This design was run with modified .lib files in place of the original ASAP7 PDK's. Gate delays, capacitances and power were changed (see the excerpt below), so these are not the results of the original ASAP7. The PDK's .lef, .gds and wire RC files are unchanged.

## src/rtl/mux_arb_pkg.sv

```systemverilog
// Shared constants, state encoding and helpers for the 8-way mux-select arbiter.
package mux_arb_pkg;

  localparam int NUM_REQ = 8;
  localparam int SEL_W   = 3;

  typedef enum logic {
    IDLE  = 1'b0,
    OWNED = 1'b1
  } arb_state_t;

  // One-hot vector with only bit idx set.
  function automatic logic [NUM_REQ-1:0] onehot8(input logic [SEL_W-1:0] idx);
    logic [NUM_REQ-1:0] vec;
    vec      = '0;
    vec[idx] = 1'b1;
    return vec;
  endfunction

endpackage

```

## src/rtl/rr_pick_8.sv

```systemverilog
// Combinational rotating-priority picker: first set request at or after
// 'start' (wrapping), with one optional index masked out of the search.
module rr_pick_8
  import mux_arb_pkg::*;
(
  input  logic [NUM_REQ-1:0] req,
  input  logic [SEL_W-1:0]   start,
  input  logic               exclude_en,
  input  logic [SEL_W-1:0]   exclude_idx,
  output logic               found,
  output logic [SEL_W-1:0]   idx
);

  logic [NUM_REQ-1:0] masked;
  logic [NUM_REQ-1:0] rotated;
  logic [SEL_W-1:0]   offset;

  assign masked = req & ~(exclude_en ? onehot8(exclude_idx) : '0);

  // Rotate so that bit 0 of 'rotated' is the requester at 'start'.
  for (genvar gi = 0; gi < NUM_REQ; gi++) begin : g_rot
    logic [SEL_W-1:0] src;
    assign src         = start + SEL_W'(gi);
    assign rotated[gi] = masked[src];
  end

  // Lowest set bit of the rotated vector is the nearest requester after start.
  always_comb begin
    found  = 1'b0;
    offset = '0;
    for (int i = NUM_REQ - 1; i >= 0; i--) begin
      if (rotated[i]) begin
        found  = 1'b1;
        offset = SEL_W'(i);
      end
    end
  end

  assign idx = start + offset;

endmodule

```

## src/rtl/mux_sel_rr_arbiter_8.sv

```systemverilog
// Round-robin owner of the shared 8:1 single-bit mux. Grants are held until
// the owner releases, or until MAX_HOLD cycles have elapsed while someone
// else waits. All outputs are registered; select freezes while idle so the
// mux output does not glitch.
module mux_sel_rr_arbiter_8
  import mux_arb_pkg::*;
#(
  parameter int MAX_HOLD = 8
) (
  input  logic               clk,
  input  logic               reset,
  input  logic [NUM_REQ-1:0] req,
  output logic [NUM_REQ-1:0] grant,
  output logic [SEL_W-1:0]   select,
  output logic               busy
);

  // Counter only needs to reach MAX_HOLD-1; MAX_HOLD of 0 leaves it idle.
  localparam int HOLD_W = (MAX_HOLD > 1) ? $clog2(MAX_HOLD) : 1;
  localparam logic [HOLD_W-1:0] HOLD_LIMIT =
    (MAX_HOLD > 0) ? HOLD_W'(MAX_HOLD - 1) : '0;
  localparam bit HOLD_EN = (MAX_HOLD != 0);

  arb_state_t         state_reg,  state_next;
  logic [SEL_W-1:0]   owner_reg,  owner_next;
  logic [SEL_W-1:0]   ptr_reg,    ptr_next;
  logic [HOLD_W-1:0]  hold_reg,   hold_next;
  logic [NUM_REQ-1:0] grant_reg,  grant_next;
  logic [SEL_W-1:0]   select_reg, select_next;
  logic               busy_reg,   busy_next;

  logic               pick_found;
  logic [SEL_W-1:0]   pick_idx;
  logic               take_new;

  // While owned the owner is masked out, so pick_found means "someone else
  // is waiting" in both the forced-rotation and release cases.
  rr_pick_8 u_pick (
    .req         (req),
    .start       (ptr_reg + SEL_W'(1)),
    .exclude_en  (state_reg == OWNED),
    .exclude_idx (owner_reg),
    .found       (pick_found),
    .idx         (pick_idx)
  );

  // Next-state and next-output logic.
  always_comb begin
    state_next  = state_reg;
    owner_next  = owner_reg;
    ptr_next    = ptr_reg;
    hold_next   = hold_reg;
    grant_next  = grant_reg;
    select_next = select_reg;
    take_new    = 1'b0;

    unique case (state_reg)
      IDLE: begin
        if (pick_found) begin
          take_new = 1'b1;
        end
      end
      OWNED: begin
        if (req[owner_reg]) begin
          if (pick_found && HOLD_EN && (hold_reg == HOLD_LIMIT)) begin
            take_new = 1'b1;
          end else if (!pick_found) begin
            // Uncontended ownership never counts toward the hold limit.
            hold_next = '0;
          end else if (HOLD_EN && (hold_reg != HOLD_LIMIT)) begin
            hold_next = hold_reg + 1'b1;
          end
        end else if (pick_found) begin
          // Hand over on the same edge as the release: no bubble cycle.
          take_new = 1'b1;
        end else begin
          state_next = IDLE;
          grant_next = '0;
          hold_next  = '0;
        end
      end
      default: begin
        state_next = IDLE;
        grant_next = '0;
      end
    endcase

    if (take_new) begin
      state_next  = OWNED;
      owner_next  = pick_idx;
      ptr_next    = pick_idx;
      hold_next   = '0;
      grant_next  = onehot8(pick_idx);
      select_next = pick_idx;
    end

    busy_next = (state_next == OWNED);
  end

  // State and registered outputs; ptr resets to 7 so requester 0 wins first.
  always_ff @(posedge clk) begin
    if (reset) begin
      state_reg  <= IDLE;
      owner_reg  <= '0;
      ptr_reg    <= SEL_W'(NUM_REQ - 1);
      hold_reg   <= '0;
      grant_reg  <= '0;
      select_reg <= '0;
      busy_reg   <= 1'b0;
    end else begin
      state_reg  <= state_next;
      owner_reg  <= owner_next;
      ptr_reg    <= ptr_next;
      hold_reg   <= hold_next;
      grant_reg  <= grant_next;
      select_reg <= select_next;
      busy_reg   <= busy_next;
    end
  end

  assign grant  = grant_reg;
  assign select = select_reg;
  assign busy   = busy_reg;

endmodule

```

## config.mk

```make
export PLATFORM = asap7
export DESIGN_NAME = mux_sel_rr_arbiter_8
export DESIGN_NICKNAME = d
export VERILOG_FILES = /design/src/rtl/mux_arb_pkg.sv /design/src/rtl/rr_pick_8.sv /design/src/rtl/mux_sel_rr_arbiter_8.sv
export SDC_FILE = /design/constraint.sdc
export NUM_CORES = 1
export LEC_CHECK = 0
export BC_NLDM_LIB_FILES = /design/modified/asap7sc7p5t_AO_RVT_FF_nldm_211120.lib /design/modified/asap7sc7p5t_INVBUF_RVT_FF_nldm_220122.lib /design/modified/asap7sc7p5t_OA_RVT_FF_nldm_211120.lib /design/modified/asap7sc7p5t_SIMPLE_RVT_FF_nldm_211120.lib /design/modified/asap7sc7p5t_SEQ_RVT_FF_nldm_220123.lib
export BUFFER_PORTS_ARGS = -buffer_cell BUFx2_ASAP7_75t_R
export CORE_UTILIZATION = 30
export CORNER = BC
export DETAILED_ROUTE_END_ITERATION = 10
export GPL_ROUTABILITY_DRIVEN = 0
export GPL_TIMING_DRIVEN = 0
export HOLD_SLACK_MARGIN = 2.0
export PLACE_DENSITY = 0.46
export SETUP_SLACK_MARGIN = 40.0
export SYNTH_ARGS = -nofsm -noshare
export SYNTH_HDL_FRONTEND = slang
export SYNTH_HIERARCHICAL = 1
export SYNTH_MINIMUM_KEEP_SIZE = 0
export SYNTH_SLANG_ARGS = --single-unit
```

## constraint.sdc

```tcl
# times in ps, capacitances in fF
create_clock -name clk -period 395 [get_ports clk]
set_input_delay 0 -clock clk [delete_from_list [all_inputs] [get_ports clk]]
set_output_delay 0 -clock clk [all_outputs]
set_load 2 [all_outputs]
```

## asap7_excerpts/config.mk

```make
# Some lines of asap7/config.mk
# The design's config.mk overrides what is set with ?=.
export DONT_USE_CELLS          = *x1p*_ASAP7* *xp*_ASAP7*
export DONT_USE_CELLS          += SDF* ICG*
export IO_PLACER_H             ?= M4
export IO_PLACER_V             ?= M5
export PLACE_DENSITY ?= 0.60
export MIN_ROUTING_LAYER       ?= M2
export MIN_CLK_ROUTING_LAYER   ?= M4
export MAX_ROUTING_LAYER       ?= M7
```

## asap7_excerpts/tech.lef

```lef
# Some lines of asap7/lef/asap7_tech_1x_201209.lef
LAYER M1
  TYPE ROUTING ;
  DIRECTION VERTICAL ;
  PITCH 0.036 ;
  WIDTH 0.018 ;
END M1
LAYER M2
  TYPE ROUTING ;
  DIRECTION HORIZONTAL ;
  WIDTH 0.018 ;
  PITCH 0.045 0.036 ;
END M2
LAYER M3
  TYPE ROUTING ;
  DIRECTION VERTICAL ;
  PITCH 0.036 ;
  WIDTH 0.018 ;
END M3
LAYER M4
  TYPE ROUTING ;
  DIRECTION HORIZONTAL ;
  PITCH 0.048 ;
  WIDTH 0.024 ;
END M4
LAYER M5
  TYPE ROUTING ;
  DIRECTION VERTICAL ;
  PITCH 0.048 ;
  WIDTH 0.024 ;
END M5
LAYER M6
  TYPE ROUTING ;
  DIRECTION HORIZONTAL ;
  PITCH 0.064 ;
  WIDTH 0.032 ;
END M6
LAYER M7
  TYPE ROUTING ;
  DIRECTION VERTICAL ;
  PITCH 0.064 ;
  WIDTH 0.032 ;
  TYPE ROUTING ;
  DIRECTION VERTICAL ;
END M7
# Some lines of asap7/lef/asap7sc7p5t_28_R_1x_220121a.lef
SITE asap7sc7p5t
  CLASS CORE ;
  SIZE 0.054 BY 0.270 ;
END asap7sc7p5t
```

## asap7_excerpts/setRC.tcl

```tcl
# Some lines of asap7/setRC.tcl
# Resistance in kohm and capacitance in fF, per um of wire. Final timing uses extracted values instead.
set_layer_rc -layer M2 -resistance 4.62311E-02 -capacitance 1.84542E-01
set_layer_rc -layer M3 -resistance 3.63251E-02 -capacitance 1.53955E-01
set_layer_rc -layer M4 -resistance 2.03083E-02 -capacitance 1.89434E-01
set_layer_rc -layer M5 -resistance 1.93005E-02 -capacitance 1.71593E-01
set_layer_rc -layer M6 -resistance 1.18619E-02 -capacitance 1.76146E-01
set_layer_rc -layer M7 -resistance 1.25311E-02 -capacitance 1.47030E-01
set_wire_rc -signal -resistance 3.23151E-02 -capacitance 1.73323E-01
set_wire_rc -clock -resistance 5.13971E-02 -capacitance 1.44549E-01
```

## asap7_excerpts/modified/cells.lib

```liberty
/* modified .lib (not the original values) */
/* Excerpt of the modified library that the flow read. Cells: for some kinds of gate, the type with
   the most total area after synthesis (run 1). Some cells of the worst setup path after synthesis
   (run 1) are included. Delay tables are given for some arcs of that path, cut to the rows and
   columns near its slews and loads. Of an arc's conditions, only those that set its delay on the
   path are kept. Further tables are examples, with their first few index points only. Units and
   nominal conditions, the same in each file, are given once. Other cells, attributes and tables are
   omitted. */
/* /design/modified/asap7sc7p5t_AO_RVT_FF_nldm_211120.lib (modified) */
library (asap7sc7p5t_AO_RVT_FF_nldm_211120) {
  delay_model : table_lookup;
  capacitive_load_unit (1,ff);
  leakage_power_unit : "1pW";
  time_unit : "1ps";
  voltage_unit : "1V";
  nom_voltage : 0.77;
  lu_table_template (delay_template_7x7_x1) {
    variable_1 : input_net_transition;
    variable_2 : total_output_net_capacitance;
  }
  cell (AO21x1_ASAP7_75t_R) {
    area : 0.08748;
    leakage_power () {
      value : 58.2307;
    }
    pin (Y) {
      direction : output;
      function : "(A1 * A2) + (B)";
      max_capacitance : 46.08;
    }
    pin (A1) {
      direction : input;
      capacitance : 0.613808;
      rise_capacitance : 0.613808;
      fall_capacitance : 0.605481;
    }
    pin (A2) {
      direction : input;
      capacitance : 0.627831;
      rise_capacitance : 0.627831;
      fall_capacitance : 0.627661;
    }
    pin (B) {
      direction : input;
      capacitance : 0.628118;
      rise_capacitance : 0.62055;
      fall_capacitance : 0.628118;
    }
  }
  cell (AOI221x1_ASAP7_75t_R) {
    area : 0.20412;
    pin (Y) {
      direction : output;
      function : "(!A1 * !B1 * !C) + (!A1 * !B2 * !C) + (!A2 * !B1 * !C) + (!A2 * !B2 * !C)";
      max_capacitance : 46.08;
      timing () {
        related_pin : "A1";
        timing_sense : negative_unate;
        timing_type : combinational;
        when : "(A2 * !B1 * !B2 * !C)";
        cell_fall (delay_template_7x7_x1) {
          index_1 ("20, 40");
          index_2 ("0.72, 1.44, 2.88");
          values ( \
            "15.5107, 18.2804, 23.9414", \
            "20.0584, 23.4919, 29.3399" \
          );
        }
      }
    }
    pin (A1) {
      direction : input;
      capacitance : 0.965906;
      rise_capacitance : 0.949016;
      fall_capacitance : 0.965906;
    }
    pin (A2) {
      direction : input;
      capacitance : 0.920412;
      rise_capacitance : 0.910532;
      fall_capacitance : 0.920412;
    }
    pin (B1) {
      direction : input;
      capacitance : 0.968277;
      rise_capacitance : 0.952844;
      fall_capacitance : 0.968277;
    }
    pin (B2) {
      direction : input;
      capacitance : 0.927826;
      rise_capacitance : 0.918669;
      fall_capacitance : 0.927826;
    }
    pin (C) {
      direction : input;
      capacitance : 0.943808;
      rise_capacitance : 0.943808;
      fall_capacitance : 0.942644;
    }
  }
}
/* /design/modified/asap7sc7p5t_INVBUF_RVT_FF_nldm_220122.lib (modified) */
library (asap7sc7p5t_INVBUF_RVT_FF_nldm_211120) {
  lu_table_template (delay_template_7x7_x1) {
    variable_1 : input_net_transition;
    variable_2 : total_output_net_capacitance;
  }
  cell (BUFx6f_ASAP7_75t_R) {
    area : 0.1458;
    leakage_power () {
      value : 289.632;
    }
    pin (Y) {
      direction : output;
      function : "A";
      max_capacitance : 184.32;
      timing () {
        related_pin : "A";
        timing_sense : positive_unate;
        timing_type : combinational;
        cell_fall (delay_template_7x7_x1) {
          index_1 ("10, 20");
          index_2 ("2.88, 5.76, 11.52");
          values ( \
            "11.7613, 13.186, 15.6156", \
            "14.4677, 15.9145, 18.2996" \
          );
        }
      }
    }
    pin (A) {
      direction : input;
      capacitance : 1.23984;
      rise_capacitance : 1.23984;
      fall_capacitance : 1.23655;
    }
  }
  cell (INVx1_ASAP7_75t_R) {
    area : 0.04374;
    leakage_power () {
      value : 21.2005;
    }
    pin (Y) {
      direction : output;
      function : "!A";
      max_capacitance : 46.08;
      timing () {
        related_pin : "A";
        timing_sense : negative_unate;
        timing_type : combinational;
        cell_rise (delay_template_7x7_x1) {
          index_1 ("5, 10, 20, 40");
          index_2 ("1.44, 2.88");
          values ( \
            "4.40543, 6.78193", \
            "5.43889, 7.80468", \
            "7.16385, 9.96607", \
            "9.53944, 13.2932" \
          );
        }
      }
    }
    pin (A) {
      direction : input;
      capacitance : 0.895668;
      rise_capacitance : 0.895618;
      fall_capacitance : 0.895668;
    }
  }
}
/* /design/modified/asap7sc7p5t_OA_RVT_FF_nldm_211120.lib (modified) */
library (asap7sc7p5t_OA_RVT_FF_nldm_211120) {
  lu_table_template (delay_template_7x7_x1) {
    variable_1 : input_net_transition;
    variable_2 : total_output_net_capacitance;
  }
  cell (OA21x2_ASAP7_75t_R) {
    area : 0.10206;
    leakage_power () {
      value : 130.232;
    }
    pin (Y) {
      direction : output;
      function : "(A1 * B) + (A2 * B)";
      max_capacitance : 92.16;
      timing () {
        related_pin : "A1";
        timing_sense : positive_unate;
        timing_type : combinational;
        cell_rise (delay_template_7x7_x1) {
          index_1 ("5, 10, 20");
          index_2 ("1.44, 2.88");
          values ( \
            "12.9397, 15.0333", \
            "14.1488, 16.2429", \
            "16.4669, 18.5395" \
          );
        }
      }
    }
    pin (A1) {
      direction : input;
      capacitance : 0.630724;
      rise_capacitance : 0.622322;
      fall_capacitance : 0.630724;
    }
    pin (A2) {
      direction : input;
      capacitance : 0.66146;
      rise_capacitance : 0.66146;
      fall_capacitance : 0.661389;
    }
    pin (B) {
      direction : input;
      capacitance : 0.649047;
      rise_capacitance : 0.649047;
      fall_capacitance : 0.641837;
    }
  }
}
/* /design/modified/asap7sc7p5t_SIMPLE_RVT_FF_nldm_211120.lib (modified) */
library (asap7sc7p5t_SIMPLE_RVT_FF_nldm_250407) {
  lu_table_template (delay_template_7x7) {
    variable_1 : input_net_transition;
    variable_2 : total_output_net_capacitance;
  }
  power_lut_template (power_template_7x7) {
    variable_1 : input_transition_time;
    variable_2 : total_output_net_capacitance;
  }
  cell (AND2x2_ASAP7_75t_R) {
    area : 0.08748;
    cell_leakage_power : 77.6811;
    leakage_power () {
      value : 77.6811;
    }
    pin (Y) {
      direction : output;
      function : "(A * B)";
      max_capacitance : 92.16;
      internal_power () {
        related_pin : "B";
        rise_power (power_template_7x7) {
          index_1 ("5, 10");
          index_2 ("1.44, 2.88");
          values ( \
            "0.935508, 0.966748", \
            "0.921362, 0.948669" \
          );
        }
      }
    }
    pin (A) {
      direction : input;
      capacitance : 0.52594;
      rise_capacitance : 0.52594;
      fall_capacitance : 0.515439;
    }
    pin (B) {
      direction : input;
      capacitance : 0.53662;
      rise_capacitance : 0.535809;
      fall_capacitance : 0.53662;
    }
  }
  cell (AND4x1_ASAP7_75t_R) {
    area : 0.10206;
    pin (Y) {
      direction : output;
      function : "(A * B * C * D)";
      max_capacitance : 46.08;
      timing () {
        related_pin : "C";
        timing_sense : positive_unate;
        timing_type : combinational;
        cell_rise (delay_template_7x7) {
          index_1 ("10, 20, 40");
          index_2 ("0.72, 1.44, 2.88");
          values ( \
            "16.7046, 18.8997, 22.5731", \
            "17.7965, 19.9859, 23.6566", \
            "19.4674, 21.727, 25.4798" \
          );
        }
      }
    }
    pin (A) {
      direction : input;
      capacitance : 0.611559;
      rise_capacitance : 0.610441;
      fall_capacitance : 0.611559;
    }
    pin (B) {
      direction : input;
      capacitance : 0.570889;
      rise_capacitance : 0.570889;
      fall_capacitance : 0.561084;
    }
    pin (C) {
      direction : input;
      capacitance : 0.569263;
      rise_capacitance : 0.569263;
      fall_capacitance : 0.558588;
    }
    pin (D) {
      direction : input;
      capacitance : 0.585952;
      rise_capacitance : 0.585952;
      fall_capacitance : 0.574599;
    }
  }
  cell (FAx1_ASAP7_75t_R) {
    area : 0.20412;
    cell_leakage_power : 117.798;
    leakage_power () {
      value : 117.798;
    }
    pin (CON) {
      direction : output;
      function : "(!A * !B) + (!A * !CI) + (!B * !CI)";
      max_capacitance : 46.08;
      timing () {
        related_pin : "CI";
        timing_sense : negative_unate;
        timing_type : combinational;
        when : "(A * !B)";
        cell_fall (delay_template_7x7) {
          index_1 ("5, 10");
          index_2 ("0.72, 1.44");
          values ( \
            "6.70341, 8.55793", \
            "7.58755, 9.45652" \
          );
        }
      }
    }
    pin (SN) {
      direction : output;
      function : "(A * B * !CI) + (A * !B * CI) + (!A * B * CI) + (!A * !B * !CI)";
      max_capacitance : 46.08;
    }
    pin (A) {
      direction : input;
      capacitance : 2.14544;
      rise_capacitance : 2.14544;
      fall_capacitance : 2.14347;
    }
    pin (B) {
      direction : input;
      capacitance : 2.35408;
      rise_capacitance : 2.35065;
      fall_capacitance : 2.35408;
    }
    pin (CI) {
      direction : input;
      capacitance : 1.73385;
      rise_capacitance : 1.73149;
      fall_capacitance : 1.73385;
    }
  }
  cell (NAND2x1_ASAP7_75t_R) {
    area : 0.08748;
    cell_leakage_power : 68.6414;
    leakage_power () {
      value : 68.6414;
    }
    pin (Y) {
      direction : output;
      function : "(!A) + (!B)";
      max_capacitance : 46.08;
      timing () {
        related_pin : "A";
        timing_sense : negative_unate;
        timing_type : combinational;
        cell_rise (delay_template_7x7) {
          index_1 ("5, 10");
          index_2 ("1.44, 2.88");
          values ( \
            "6.14704, 8.59906", \
            "7.18717, 9.65588" \
          );
        }
      }
      internal_power () {
        related_pin : "B";
        rise_power (power_template_7x7) {
          index_1 ("5, 10, 20");
          index_2 ("0.72, 1.44");
          values ( \
            "0.261582, 0.285994", \
            "0.238578, 0.259758", \
            "0.230446, 0.243116" \
          );
        }
      }
    }
    pin (A) {
      direction : input;
      capacitance : 1.32715;
      rise_capacitance : 1.32715;
      fall_capacitance : 1.28573;
    }
    pin (B) {
      direction : input;
      capacitance : 1.32908;
      rise_capacitance : 1.3271;
      fall_capacitance : 1.32908;
    }
  }
  cell (NOR2x1_ASAP7_75t_R) {
    area : 0.08748;
    cell_leakage_power : 42.6618;
    leakage_power () {
      value : 42.6618;
    }
    pin (Y) {
      direction : output;
      function : "(!A * !B)";
      max_capacitance : 46.08;
      timing () {
        related_pin : "A";
        timing_sense : negative_unate;
        timing_type : combinational;
        cell_rise (delay_template_7x7) {
          index_1 ("5, 10");
          index_2 ("0.72, 1.44");
          values ( \
            "4.46188, 5.70414", \
            "5.26333, 6.54524" \
          );
        }
      }
    }
    pin (A) {
      direction : input;
      capacitance : 1.00228;
      rise_capacitance : 0.96853;
      fall_capacitance : 1.00228;
    }
    pin (B) {
      direction : input;
      capacitance : 1.01585;
      rise_capacitance : 1.01585;
      fall_capacitance : 1.01405;
    }
  }
  cell (OR4x1_ASAP7_75t_R) {
    area : 0.10206;
    cell_leakage_power : 43.7057;
    leakage_power () {
      value : 43.7057;
    }
    pin (Y) {
      direction : output;
      function : "(A) + (B) + (C) + (D)";
      max_capacitance : 46.08;
      timing () {
        related_pin : "D";
        timing_sense : positive_unate;
        timing_type : combinational;
        cell_fall (delay_template_7x7) {
          index_1 ("5, 10, 20");
          index_2 ("0.72, 1.44");
          values ( \
            "15.5412, 17.2966", \
            "16.0262, 17.7803", \
            "16.9449, 18.7039" \
          );
        }
      }
    }
    pin (A) {
      direction : input;
      capacitance : 0.558391;
      rise_capacitance : 0.558391;
      fall_capacitance : 0.557073;
    }
    pin (B) {
      direction : input;
      capacitance : 0.521598;
      rise_capacitance : 0.511822;
      fall_capacitance : 0.521598;
    }
    pin (C) {
      direction : input;
      capacitance : 0.520484;
      rise_capacitance : 0.509716;
      fall_capacitance : 0.520484;
    }
    pin (D) {
      direction : input;
      capacitance : 0.535877;
      rise_capacitance : 0.52417;
      fall_capacitance : 0.535877;
    }
  }
  cell (XNOR2x2_ASAP7_75t_R) {
    area : 0.16038;
    cell_leakage_power : 81.8135;
    leakage_power () {
      value : 81.8135;
    }
    pin (Y) {
      direction : output;
      function : "(A * B) + (!A * !B)";
      max_capacitance : 92.16;
    }
    pin (A) {
      direction : input;
      capacitance : 0.995661;
      rise_capacitance : 0.989764;
      fall_capacitance : 0.995661;
    }
    pin (B) {
      direction : input;
      capacitance : 0.933193;
      rise_capacitance : 0.933193;
      fall_capacitance : 0.84476;
    }
  }
  cell (XOR2x2_ASAP7_75t_R) {
    area : 0.16038;
    pin (Y) {
      direction : output;
      function : "(A * !B) + (!A * B)";
      max_capacitance : 92.16;
      timing () {
        related_pin : "A";
        timing_sense : non_unate;
        timing_type : combinational;
        cell_fall (delay_template_7x7) {
          index_1 ("20, 40, 80");
          index_2 ("2.88, 5.76, 11.52");
          values ( \
            "21.607, 25.1198, 31.2322", \
            "26.1464, 29.7167, 35.8512", \
            "32.5684, 36.2457, 42.5127" \
          );
        }
      }
    }
    pin (A) {
      direction : input;
      capacitance : 0.91616;
      rise_capacitance : 0.845221;
      fall_capacitance : 0.91616;
    }
    pin (B) {
      direction : input;
      capacitance : 0.995201;
      rise_capacitance : 0.995201;
      fall_capacitance : 0.989184;
    }
  }
}
/* /design/modified/asap7sc7p5t_SEQ_RVT_FF_nldm_220123.lib (modified) */
library (asap7sc7p5t_SEQ_RVT_FF_nldm_220123) {
  lu_table_template (delay_template_7x7) {
    variable_1 : input_net_transition;
    variable_2 : total_output_net_capacitance;
  }
  power_lut_template (passive_power_template_7x1) {
    variable_1 : input_transition_time;
  }
  cell (DFFHQNx1_ASAP7_75t_R) {
    area : 0.2916;
    leakage_power () {
      value : 103.982;
    }
    pin (QN) {
      direction : output;
      function : "IQN";
      max_capacitance : 46.08;
      timing () {
        related_pin : "CLK";
        timing_sense : non_unate;
        timing_type : rising_edge;
        cell_rise (delay_template_7x7) {
          index_1 ("5, 10");
          index_2 ("5.76, 11.52");
          values ( \
            "47.001, 61.5231", \
            "48.4205, 62.9544" \
          );
        }
      }
    }
    pin (CLK) {
      direction : input;
      capacitance : 0.469809;
      rise_capacitance : 0.465704;
      fall_capacitance : 0.469809;
      internal_power () {
        when : "(!D * !QN)";
        fall_power (passive_power_template_7x1) {
          index_1 ("5, 10");
          values ( \
            "0.766435, 0.760248" \
          );
        }
      }
    }
    pin (D) {
      direction : input;
      capacitance : 0.559215;
      rise_capacitance : 0.559215;
      fall_capacitance : 0.55733;
    }
    ff (IQN,IQNN) {
      clocked_on : "CLK";
      next_state : "!D";
    }
  }
}
```

(results with the modified .lib)
Use of the excerpt's cells after synthesis (run 1)
Instances and area
  DFFHQNx1: number 18, total area 5.249 um2
  AND2x2: number 24, total area 2.100 um2
  NAND2x1: number 20, total area 1.750 um2
  AO21x1: number 15, total area 1.312 um2
  INVx1: number 26, total area 1.137 um2
  XNOR2x2: number 7, total area 1.123 um2
  OA21x2: number 9, total area 0.919 um2
  OR4x1: number 7, total area 0.714 um2
  XOR2x2: number 4, total area 0.642 um2
  NOR2x1: number 7, total area 0.612 um2
  BUFx6f: number 3, total area 0.437 um2
  AND4x1: number 3, total area 0.306 um2
  AOI221x1: number 1, total area 0.204 um2
  FAx1: number 1, total area 0.204 um2
  types not in the excerpt (25): number 77, total area 9.273 um2
  all cells: number 222, total area 25.982 um2

Cell delays on the worst setup path before layout (run 1)
No wires, ideal clock.
Start of the path
  path type: reg2reg
  clock arrival at the launching flip-flop: 0.0 ps
Arc by arc
  DFFHQNx1: timing arc CLK -> QN, edge in and out rise -> rise, input slew 0.0 ps, output load 6.16 fF, arc delay 46.6 ps
  XOR2x2: timing arc A -> Y, edge in and out rise -> fall, input slew 40.2 ps, output load 7.03 fF, arc delay 31.1 ps
  BUFx6f: timing arc A -> Y, edge in and out fall -> fall, input slew 18.7 ps, output load 7.30 fF, arc delay 16.2 ps
  AND2x2: timing arc B -> Y, edge in and out fall -> fall, input slew 8.7 ps, output load 0.63 fF, arc delay 10.6 ps
  AO21x2: timing arc B -> Y, edge in and out fall -> fall, input slew 4.1 ps, output load 3.32 fF, arc delay 19.4 ps
  AO33x2: timing arc B3 -> Y, edge in and out fall -> fall, input slew 11.7 ps, output load 1.05 fF, arc delay 28.3 ps
  AOI211x1: timing arc C -> Y, edge in and out fall -> rise, input slew 9.4 ps, output load 3.17 fF, arc delay 17.8 ps
  AOI221x1: timing arc A1 -> Y, edge in and out rise -> fall, input slew 31.3 ps, output load 0.54 fF, arc delay 17.3 ps
  OR4x1: timing arc D -> Y, edge in and out fall -> fall, input slew 19.9 ps, output load 1.29 fF, arc delay 18.3 ps
  NAND2x1: timing arc A -> Y, edge in and out fall -> rise, input slew 7.9 ps, output load 2.09 fF, arc delay 7.8 ps
  AND2x2: timing arc B -> Y, edge in and out rise -> rise, input slew 11.2 ps, output load 1.73 fF, arc delay 12.8 ps
  FAx1: timing arc CI -> CON, edge in and out rise -> fall, input slew 7.1 ps, output load 0.99 fF, arc delay 7.8 ps
  XOR2x2: timing arc B -> Y, edge in and out fall -> rise, input slew 13.2 ps, output load 0.99 fF, arc delay 21.2 ps
  XNOR2x2: timing arc A -> Y, edge in and out rise -> fall, input slew 6.5 ps, output load 3.56 fF, arc delay 23.6 ps
  INVx1: timing arc A -> Y, edge in and out fall -> rise, input slew 11.5 ps, output load 2.47 fF, arc delay 7.4 ps
  AND4x1: timing arc C -> Y, edge in and out rise -> rise, input slew 10.7 ps, output load 0.62 fF, arc delay 16.5 ps
  OA21x2: timing arc A1 -> Y, edge in and out rise -> rise, input slew 7.6 ps, output load 0.56 fF, arc delay 12.3 ps
At the end point
  arrival time: 314.9 ps
  data required time: 381.4 ps
  slack: 66.6 ps

(results with the modified .lib)
==> summary.md, run 1 <==
| Metric | Value |
|---|---|
| FP Rows | 34 |
| Number of remaining DRC errors | 0 |
| Initial core utilization | between 30% and 40% |
| Cell variety after synth | 39 |
| Required time of the critical path | about 420 ps |
| Kind of critical path | flip-flop to flip-flop |
| Via count of the routed design | roughly 2000 |
| R2R Setup Slk | between 50 and 60 ps |
| Share of synthesized area occupied by flip-flops and latches | between 20% and 30% |
| Clk Latency, worst-skew pair | 28 ps |
| CTS tree | done |
| Horizontal die dimension | 11.31 um |
| Post-Place Cells | slightly above 300 |
| Top achievable clock speed | between 2000 and 3000 MHz |
| Share of final-layout standard cells stronger than drive strength 1 | between 40% and 50% |
| Number of cells on the worst hold path | 4 |
| Overflow after GRT | 0 |
| Number of hold violations in the final report | 0 |
| Startpoint types | flip-flop |
| Filler cells | 455 |
| Number of port buffers | 20 |
| Max-slew violation count | 0 |
| Largest cells by area after synthesis | DFFHQNx1_ASAP7_75t_R 20%, AND2x2_ASAP7_75t_R 8.1%, NAND2x1_ASAP7_75t_R 6.7% |
| Die span in y | between 10 and 15 um |
| TNS Setup | 0 ps |
| Chain of cells forming the critical path | XOR2x2 -> BUFx6f -> AND2x2 -> AO21x2 -> AO33x2 -> AOI211x1 -> AOI221x1 -> OR4x1 -> NAND2x1 -> AND2x2 -> FAx1 -> XOR2x2 -> XNOR2x2 -> INVx1 -> AND4x1 -> OA21x2 |
| Commonest non-fill, non-tap cell in the layout | BUFx2_ASAP7_75t_R |
| Setup skew after layout | 1.950 ps |
| Total GRT Usage | under 10% |
| Number of buffers inserted during clock tree synthesis | 3 |
| FF-to-FF End | grant[3] |
| Half-perimeter wire length after placement | around 440 um |
| Number of nets in the finished design | between 200 and 300 |
| Vias in the first global route | between 1500 and 2000 |
| Average via count per standard cell | between 6 and 7 |
| Detailed Route Iter0 Violations | 34 |
| #FFs+latches synth | 18 |
| Worst-margin pin slew | 38.99 ps |
| Largest stage delay on the critical path | between 50 and 60 ps |
| Max Fanout on Critical Path | 10 |
| Pre-Repair DR Iteration Count | 3 |
| Mean routed wirelength per cell | 1.741 um |
| Number of cells in the finished layout apart from fillers | approximately 320 |
| Critical path's slowest cell | DFFHQNx2_ASAP7_75t_R |
| Setup Viol. Count Final | 0 |
| Root buffer selected by CTS | BUFx2_ASAP7_75t_R |
| Run status | completed |
| Global-route wire length before repair | roughly 870 um |
| Area of the die | 127.8 um2 |
| Max H-tree Level | 1 |
| CTS clock-pin slew for the worst setup and hold paths | 18 ps |
| Synthesized area divided by synthesized cell count | 0.1170 um2 |
| Synth warnings | 33 |
| Max-cap violation count | 0 |
| Most used cells in the layout excluding fill and tap cells | 28 x BUFx2_ASAP7_75t_R, 26 x INVx1_ASAP7_75t_R, 24 x AND2x2_ASAP7_75t_R |
| Proportion of register bits with asynchronous set or reset after synthesis | 0% |
| Largest area contributor in the netlist | DFFHQNx1_ASAP7_75t_R |
| Flip-flop cell with the highest count after synthesis | DFFHQNx1_ASAP7_75t_R |
| Antenna violation net count after detailed routing | 0 |
| Largest net degree at the start of global routing | 11 |
| Total wire length | 550 um |
| RR Startpoint | ptr_reg[0] |
| Post-synth net total | 233 |
| Worst rel slew slack | 87.82% |
| Number of antenna repair diodes | 0 |
| Endpoint arrival time on the critical path | approximately 360 ps |
| Syn Inst Count | 222 |
| Fin crit share | a little under nine tenths |
| Number of primary I/O pins | 22 |
| Hold Crit Endpoint | ptr_reg[1] |
| Crit end category | flip-flop |
| Worst Hold Class | primary input to flip-flop |
| R2R depth | 16 |
| Final min period | between 300 and 400 ps |
| Clock sink total | 18 |
| Launch point of the worst hold path | reset |
| Area Overhead vs Synth | 14.98% |
| Largest buffer count on any clock path | 2 |
| Core area | around 85 um2 |
| Unrepaired setup endpoints after global routing | false |
| Number of flip-flops in the largest register | 8 |
| Post-synth top area share | 20.20% |
| Post-synth design cell area | ~26 um2 |
[Yosys cell counts (2+ instances only)]
master                count
AO33x2_ASAP7_75t_R        4
NOR3x1_ASAP7_75t_R        3
AO21x1_ASAP7_75t_R       15
XOR2x2_ASAP7_75t_R        4
OR3x1_ASAP7_75t_R         6
AOI211x1_ASAP7_75t_R      7
AOI21x1_ASAP7_75t_R       9
OAI21x1_ASAP7_75t_R       3
OR4x1_ASAP7_75t_R         7
AO32x1_ASAP7_75t_R        4
AND2x2_ASAP7_75t_R       24
NOR2x1_ASAP7_75t_R        7
BUFx2_ASAP7_75t_R         2
AND4x1_ASAP7_75t_R        3
NAND2x1_ASAP7_75t_R      20
OA211x2_ASAP7_75t_R       7
INVx1_ASAP7_75t_R        26
AND3x1_ASAP7_75t_R       12
DFFHQNx1_ASAP7_75t_R     18
BUFx6f_ASAP7_75t_R        3
XNOR2x2_ASAP7_75t_R       7
OA21x2_ASAP7_75t_R        9
AOI22x1_ASAP7_75t_R       4
OR2x2_ASAP7_75t_R         3
[stage by stage]
stage | utilization, % | hold slack, ps | area (um2) | worst slack, ps
after floorplan | - | 14.86 | 25.98 | 66.56
after global placement | 34.71 | 18.22 | 29.42 | 43.78
after detailed placement | 34.71 | 18.03 | 29.42 | 44.52
after CTS | 35.23 | 7.385 | 29.86 | 49.27
after global routing | 35.24 | 8.333 | 29.87 | 42.87
final | 35.24 | 8.596 | 29.87 | 55.57
[worst max-delay path by stage]
stage | endpoint | cells after the start | slack (ps) | startpoint
after global placement | grant[3] | 16 | 44 | ptr_reg[0]
after CTS | grant[3] | 16 | 49 | ptr_reg[0]
final | grant[3] | 16 | 56 | ptr_reg[0]
after detailed placement | grant[3] | 16 | 45 | ptr_reg[0]
after global routing | grant[3] | 16 | 43 | ptr_reg[0]
after floorplan | grant[3] | 16 | 67 | ptr_reg[0]
[area by class of cell]
cell class | count | area, um2 | share of cell area [%]
multi-input cells | 171 | 18.85 | 63.10
well taps | 68 | 1.983 | 6.637
repair buffers | 23 | 1.677 | 5.612
clock buffers | 3 | 0.2187 | 0.7321
flip-flops and latches | 18 | 5.263 | 17.62
inverters | 27 | 1.196 | 4.002
plain buffers | 6 | 0.6853 | 2.294
[routing by layer]
layer  up-vias  wire [um]  GRT usage, %
M4          23         24         1.156
M6           0          0             0
M2        1086        230         11.72
M1         842          -             -
M5           0         18         1.599
M7           -          0             0
M3          68        276         11.64
[cell families after synthesis]
group / after synthesis / share of synthesized area (%)
buf+inv: 33 / 7.239
fa+ha+maj: 1 / 0.7856
flops: 18 / 20.20
simple gates: 92 / 33.28
compound gates: 66 / 31.03
xor+xnor: 12 / 7.464
[timing repair]
| item | CTS | global route |
|---|---|---|
| setup endpoints to repair | 0 | 3 |
| hold buffers | 3 | 0 |
| setup buffers | 0 | 0 |
| endpoints found under the hold margin | 10 | 0 |
| gates resized for setup | 0 | 1 |
[worst max-delay path, delay by kind of cell, from the launching register on]
kind	cells	cell delay, ps
flops	1	52
xor+xnor	3	75
buf+inv	2	25
simple gates	5	69
compound gates	5	100
fa+ha+maj	1	8
Power of run 1 is not shown: default switching activity piles up to over one toggle a cycle in this logic, so the estimate is an artifact.
==> run 2, diff against run 1 <==
--- a/config.mk
+++ b/config.mk
@@ -5,6 +5,7 @@
 export SDC_FILE = /design/constraint.sdc
 export NUM_CORES = 1
 export LEC_CHECK = 0
+export ABC_AREA = 1
 export BC_NLDM_LIB_FILES = /design/modified/asap7sc7p5t_AO_RVT_FF_nldm_211120.lib /design/modified/asap7sc7p5t_INVBUF_RVT_FF_nldm_220122.lib /design/modified/asap7sc7p5t_OA_RVT_FF_nldm_211120.lib /design/modified/asap7sc7p5t_SIMPLE_RVT_FF_nldm_211120.lib /design/modified/asap7sc7p5t_SEQ_RVT_FF_nldm_220123.lib
 export BUFFER_PORTS_ARGS = -buffer_cell BUFx2_ASAP7_75t_R
 export CORE_UTILIZATION = 30
(results with the modified .lib)
==> summary.md, run 2 <==
| Metric | Value |
|---|---|
| CTS tree | done |
| Number of remaining DRC errors | 0 |
| Initial core utilization | 30.33% |
| Unrepaired setup endpoints after global routing | false |
| Synthesized area divided by synthesized cell count | ~0.12 um2 |
| Number of port buffers | 20 |
| Share of final-layout standard cells stronger than drive strength 1 | around a quarter |
| Clk Latency, worst-skew pair | roughly 28 ps |
| Die span in y | 12.34 um |
| Synth warnings | 33 |
| Most instantiated cells after synthesis | 86 x NOR2x1_ASAP7_75t_R, 37 x NOR3x1_ASAP7_75t_R, 36 x INVx1_ASAP7_75t_R |
| Chain of cells forming the critical path | XOR2x2 -> BUFx12f -> XOR2x2 -> INVx4 -> NOR3x1 -> NOR3x1 -> NOR2x1 -> NOR2x1 -> NOR2x1 -> NOR2x1 -> NOR2x1 -> NOR2x1 -> NOR2x1 -> NOR3x1 -> FAx1 -> XNOR2x2 -> XOR2x1 -> INVx1 -> NOR2x1 -> NAND2x1 -> NOR2x1 -> NOR2x1 -> NOR2x2 |
| Top achievable clock speed | approximately 3300 MHz |
| Xor-xnor portion of the synthesized cell area | between 4 and 5% |
| Startpoint types | flip-flop |
| Vias in the first global route | about 2100 |
| Via count of the routed design | a little under 2000 |
| Number of antenna repair diodes | 0 |
| Largest stage delay on the critical path | between 40 and 50 ps |
| Syn Inst Count | between 200 and 300 |
| Critical path's slowest cell | DFFHQNx1_ASAP7_75t_R |
| Antenna violation net count after detailed routing | 0 |
| Total wire length | approximately 500 um |
| Cell mode on critical path | NOR2x1_ASAP7_75t_R |
| Number of setup buffers added after CTS | 0 |
| Simple-gate area share of the yosys netlist | between 50 and 60% |
| Clock sink total | 18 |
| Proportion of register bits with asynchronous set or reset after synthesis | 0% |
| Largest area contributor in the netlist | NOR2x1_ASAP7_75t_R |
| Pre-Repair DR Iteration Count | 2 |
| RR Startpoint | ptr_reg[0] |
| Worst setup path startpoint | ptr_reg[0] |
| Core area | about 110 um2 |
| Number of hold violations in the final report | 0 |
| Number of instances resized during post-cts repair | 0 |
| Fin Hold WS | 8.384 ps |
| Post-synth net total | a little under 300 |
| Required time of the critical path | about 420 ps |
| R2R depth | 23 |
| Worst setup slack after layout | 93.20 ps |
| Flip-flop cell with the highest count after synthesis | DFFHQNx1_ASAP7_75t_R |
| Largest cells by area after synthesis | NOR2x1_ASAP7_75t_R 23%, NOR3x1_ASAP7_75t_R 18%, DFFHQNx1_ASAP7_75t_R 16% |
| Area fraction in compound gates after synthesis | roughly a tenth |
| Average via count per standard cell | 5.192 |
| Root buffer selected by CTS | BUFx2_ASAP7_75t_R |
| Largest buffer count on any clock path | 2 |
| Max H-tree Level | 1 |
| Crit end category | flip-flop |
| #FFs+latches synth | 18 |
| Commonest non-fill, non-tap cell in the layout | NOR2x1_ASAP7_75t_R |
| R2R Setup Slk | 93 ps |
| Overflow after GRT | 0 |
| Worst Hold Class | primary input to flip-flop |
| Largest net degree at the start of global routing | 11 |
| Post-synth top area share | roughly a quarter |
| Fin crit share | approximately three quarters |
| Post-placement worst setup slack | about 89 ps |
| Max-slew violation count | 0 |
| Half-perimeter wire length after placement | 445.2 um |
| FP Rows | 38 |
| Setup skew after layout | 2.038 ps |
| Setup Viol. Count Final | 0 |
| Mean routed wirelength per cell | approximately 1.3 um |
| Filler cells | 564 |
| Cell variety after synth | 31 |
| Multi-input gate area | 22.92 um2 |
| Worst rel slew slack | 87.53% |
| Dominant cell by count in the synthesized netlist | NOR2x1_ASAP7_75t_R |
| Number of flip-flops in the largest register | 8 |
| Detailed Route Iter0 Violations | 22 |
| Worst setup path endpoint | grant[7] |
| CTS Hold Buffers Added | 3 |
| Number of buffers inserted during clock tree synthesis | 3 |
| Area Overhead vs Synth | 12.81% |
| Final min period | approximately 300 ps |
| Most used cells in the layout excluding fill and tap cells | 86 x NOR2x1_ASAP7_75t_R, 37 x NOR3x1_ASAP7_75t_R, 36 x INVx1_ASAP7_75t_R |
| Post-synth design cell area | ~32 um2 |
| Run status | completed |
| Area of the die | 152.3 um2 |
| Post-synthesis adder-cell area fraction | 0.6361% |
| Share of synthesized area occupied by flip-flops and latches | 16.36% |
| Area occupied by registers | ~5.2 um2 |
| Global-route wire length before repair | slightly below 900 um |
| Horizontal die dimension | roughly 12 um |
| FF-to-FF End | grant[7] |
| Kind of critical path | flip-flop to flip-flop |
| CTS clock-pin slew for the worst setup and hold paths | 20 ps |
| Max-cap violation count | 0 |
| Endpoint arrival time on the critical path | around 320 ps |
| Max Fanout on Critical Path | 10 |
| TNS Setup | 0 ps |
| Total GRT Usage | 4.335% |
| Number of primary I/O pins | 22 |
| Main combinational cell family by area after synthesis | simple AND/OR/NAND/NOR gates |
| Number of nets in the finished design | around 320 |
| Worst-margin pin slew | 39.92 ps |
==> run 2: cell types whose count changed after synthesis, moves of 7 or more <==
cell	previous run	this run
NOR3x1_ASAP7_75t_R	3	37
AND2x2_ASAP7_75t_R	24	6
AOI211x1_ASAP7_75t_R	7	0
AO21x1_ASAP7_75t_R	15	2
OA211x2_ASAP7_75t_R	7	0
AOI21x1_ASAP7_75t_R	9	2
NOR2x1_ASAP7_75t_R	7	86
AND3x1_ASAP7_75t_R	12	2
OAI21x1_ASAP7_75t_R	3	17
INVx1_ASAP7_75t_R	26	36
==> run 2: cell type report <==
class	count	area share (%)
multi-input cells	208	63.31
flip-flops and latches	18	14.50
well taps	76	6.122
inverters	42	5.638
plain buffers	11	5.195
repair buffers	23	4.631
clock buffers	3	0.6041
==> run 2: worst min path at each step <==
stage / from / to / slack (ps) / cells after the start
floorplan: reset / select[1] / 9 / 2
global placement: reset / select[1] / 11 / 2
detailed placement: reset / select[1] / 11 / 2
CTS: reset / ptr_reg[1] / 8 / 5
global route: req[1] / hold_reg[1] / 9 / 7
finish: reset / ptr_reg[1] / 8 / 5
==> run 2: metal layers <==
layer / vias to the layer above / GRT usage [%] / wire, um
M1: 906 / - / -
M2: 1018 / 9.979 / 226
M3: 36 / 9.364 / 261
M4: 18 / 0.6349 / 12
M5: 0 / 0.8484 / 10
M6: 0 / 0 / 0
M7: - / 0 / 0
==> run 2: through the flow <==
| stage | instance area [um2] | cells | util, % |
|---|---|---|---|
| 2_1_floorplan | 32.09 | 279 | - |
| 3_3_place_gp | 35.76 | 375 | 33.80 |
| 3_5_place_dp | 35.76 | 375 | 33.80 |
| 4_1_cts | 36.20 | 381 | 34.21 |
| 5_1_grt | 36.20 | 381 | 34.21 |
| 6_report | 36.20 | 381 | 34.21 |
==> run 2: kinds of logic after synthesis <==
group,after synthesis
and+or+nand+nor,171
buffers and inverters,53
AOI/OAI and AO/OA,27
DFF,18
xor gates and xnor gates,9
adders and majority gates,1
==> run 2: critical path, delay by kind of cell (launching register included) <==
family / cells / cell delay, ps
buffers and inverters: 3 / 30
XOR/XNOR: 4 / 103
flip-flops: 1 / 49
AND/OR/NAND/NOR: 15 / 96
adder cells (fa/ha/maj): 1 / 12
Power of run 2 is left out for the same reason.
==> run 3, diff against run 2 <==
--- a/config.mk
+++ b/config.mk
@@ -14,7 +14,7 @@
 export GPL_ROUTABILITY_DRIVEN = 0
 export GPL_TIMING_DRIVEN = 0
 export HOLD_SLACK_MARGIN = 2.0
-export PLACE_DENSITY = 0.46
+export PLACE_DENSITY = 0.48
 export SETUP_SLACK_MARGIN = 40.0
 export SYNTH_ARGS = -nofsm -noshare
 export SYNTH_HDL_FRONTEND = slang
==> constraint.sdc (replaced) <==
# times in ps, capacitances in fF
create_clock -name clk -period 270 [get_ports clk]
set_input_delay 0 -clock clk [delete_from_list [all_inputs] [get_ports clk]]
set_output_delay 0 -clock clk [all_outputs]
set_load 2 [all_outputs]
(results with the modified .lib)
==> summary.md, run 3 (synthesized netlist as in run 2, its figures left out) <==
| Metric | Value |
|---|---|
| Run status | finished, violations left |
| Failing checks | negative setup slack |
| Max Fanout on Critical Path | 5 |
| Number of nets in the finished design | about 340 |
| Top achievable clock speed | ~3700 MHz |
| Core area | 105.8 um2 |
| Fin crit share | 101.2% |
| Horizontal die dimension | around 12 um |
| Average via count per standard cell | 5.225 |
| Pre-Repair DR Iteration Count | 3 |
| Kind of critical path | flip-flop to flip-flop |
| Final design utilization | 36.84% |
| Number of buffers inserted during clock tree synthesis | 3 |
| Largest buffer count on any clock path | 2 |
| Commonest non-fill, non-tap cell in the layout | NOR2x1_ASAP7_75t_R |
| Half-perimeter wire length after placement | between 400 and 500 um |
| Startpoint types | flip-flop |
| Design Area, Final | between 30 and 40 um2 |
| CTS tree | done |
| Via count of the routed design | between 2000 and 2500 |
| Total GRT Usage | 4.422% |
| Clk Latency, worst-skew pair | between 20 and 30 ps |
| Crit end category | flip-flop |
| Mean routed wirelength per cell | about 1.3 um |
| Antenna violation net count after detailed routing | 0 |
| Number of remaining DRC errors | 0 |
| Root buffer selected by CTS | BUFx2_ASAP7_75t_R |
| Clock sink total | 18 |
| Post-placement worst setup slack | -30.24 ps |
| Filler cells | about 560 |
| Area of the die | 152.3 um2 |
| Largest net degree at the start of global routing | 11 |
| Setup skew after layout | 2.938 ps |
| Number of flip-flops in the largest register | 8 |
| Number of primary I/O pins | 22 |
| Worst Hold Class | primary input to flip-flop |
| Max H-tree Level | 1 |
| Global-route wire length before repair | 905 um |
| Placed Instance Area | about 36 um2 |
| Total wire length | between 500 and 600 um |
| Bufs and invs on worst path | 3 |
| Required time of the critical path | 292 ps |
| Number of hold violations in the final report | 0 |
| Endpoint arrival time on the critical path | approximately 300 ps |
| Chain of cells forming the critical path | XOR2x2 -> BUFx12f -> XOR2x2 -> INVx4 -> OAI21x1 -> NAND2x1 -> NOR2x1 -> NOR2x2 -> NOR2x1 -> NOR2x1 -> NOR2x1 -> NOR2x1 -> NOR2x1 -> NOR3x1 -> FAx1 -> XNOR2x2 -> XOR2x1 -> INVx1 -> NOR2x1 -> NAND2x1 -> NOR2x1 -> NOR2x1 -> NOR2x2 |
| Final min period | 273.4 ps |
| Detailed Route Iter0 Violations | 15 |
| Worst-margin pin slew | 37.76 ps |
| Largest stage delay on the critical path | roughly 43 ps |
| Initial core utilization | a little under a third |
| Setup Viol. Count Final | 3 |
| Number of antenna repair diodes | 0 |
| Die span in y | around 12 um |
| CP delay by family, top | XOR/XNOR gates |
| Area occupied by registers | 5.263 um2 |
| CTS clock-pin slew for the worst setup and hold paths | 21 ps |
| Max-cap violation count | 0 |
| Overflow after GRT | 0 |
| Vias in the first global route | 2138 |
| Most used cells in the layout excluding fill and tap cells | 83 x NOR2x1_ASAP7_75t_R, 35 x NOR3x1_ASAP7_75t_R, 32 x INVx1_ASAP7_75t_R |
| Critical path's slowest cell | DFFHQNx2_ASAP7_75t_R |
| Number of port buffers | 20 |
| Share of final-layout standard cells stronger than drive strength 1 | around 32% |
| Area Overhead vs Synth | 21.49% |
| Unrepaired setup endpoints after global routing | true |
| Max-slew violation count | 0 |
| Multi-input gate area | approximately 24 um2 |
| Cell mode on critical path | NOR2x1_ASAP7_75t_R |
| Worst rel slew slack | between 80 and 90% |
| FP Rows | 38 |
| Worst setup slack after layout | -3.372 ps |
-- run 3: cell types whose count changed in the layout (fill, tap and decap cells not counted), sizes merged --
cell | previous run | this run
BUF | 37 | 56
-- run 3: layout make-up --
class / count / area share [%]
well taps: 76 / 5.684
flip-flops and latches: 18 / 13.50
plain buffers: 11 / 5.161
repair buffers: 41 / 9.125
inverters: 42 / 5.423
clock buffers: 4 / 0.7479
multi-input cells: 208 / 60.36
-- run 3: timing repair --
item                                    CTS  global route
gates resized for setup                  16             3
hold buffers                              3             0
endpoints found under the setup margin   18            18
gates cloned                              2             0
setup buffers                            13             3
hold endpoints to repair                  8             0
pin swaps                                13            12
-- run 3: final timing paths --
| check | from | end | cells after the start | slack, ps |
|---|---|---|---|---|
| max | ptr_reg[0] | grant[7] | 23 | -3 |
| min | req[1] | hold_reg[1] | 7 | 5 |
| max reg2reg | ptr_reg[0] | grant[7] | 23 | -3 |
| min reg2reg | ptr_reg[2] | ptr_reg[2] | 2 | 39 |
-- run 3: metal layers --
layer  vias up  wire, um  GRT usage, %
M5           0        12        0.7663
M3          42       265         9.627
M7           -         0             0
M4          19        14        0.7143
M2        1089       236         10.11
M6           0         0             0
M1         940         -             -
-- run 3: metrics by stage --
step	instances	setup TNS (ps)	hold slack (ps)
3_5_place_dp	375	-228.8	11.79
4_1_cts	397	-6.943	4.981
3_3_place_gp	375	-226.3	11.54
5_1_grt	400	-85.96	6.069
6_report	400	-5.880	4.643
2_1_floorplan	279	-105.6	9.426
-- run 3: worst min-delay path, stage by stage --
cell and delay [ps]:
BUFx2_ASAP7_75t_R 11, NOR2x1_ASAP7_75t_R 5, NOR2x1_ASAP7_75t_R 6, NOR3x1_ASAP7_75t_R 5
OR4x1_ASAP7_75t_R 7, AND2x4_ASAP7_75t_R 9, NOR2x1_ASAP7_75t_R 4
Power of run 3 is left out for the same reason.
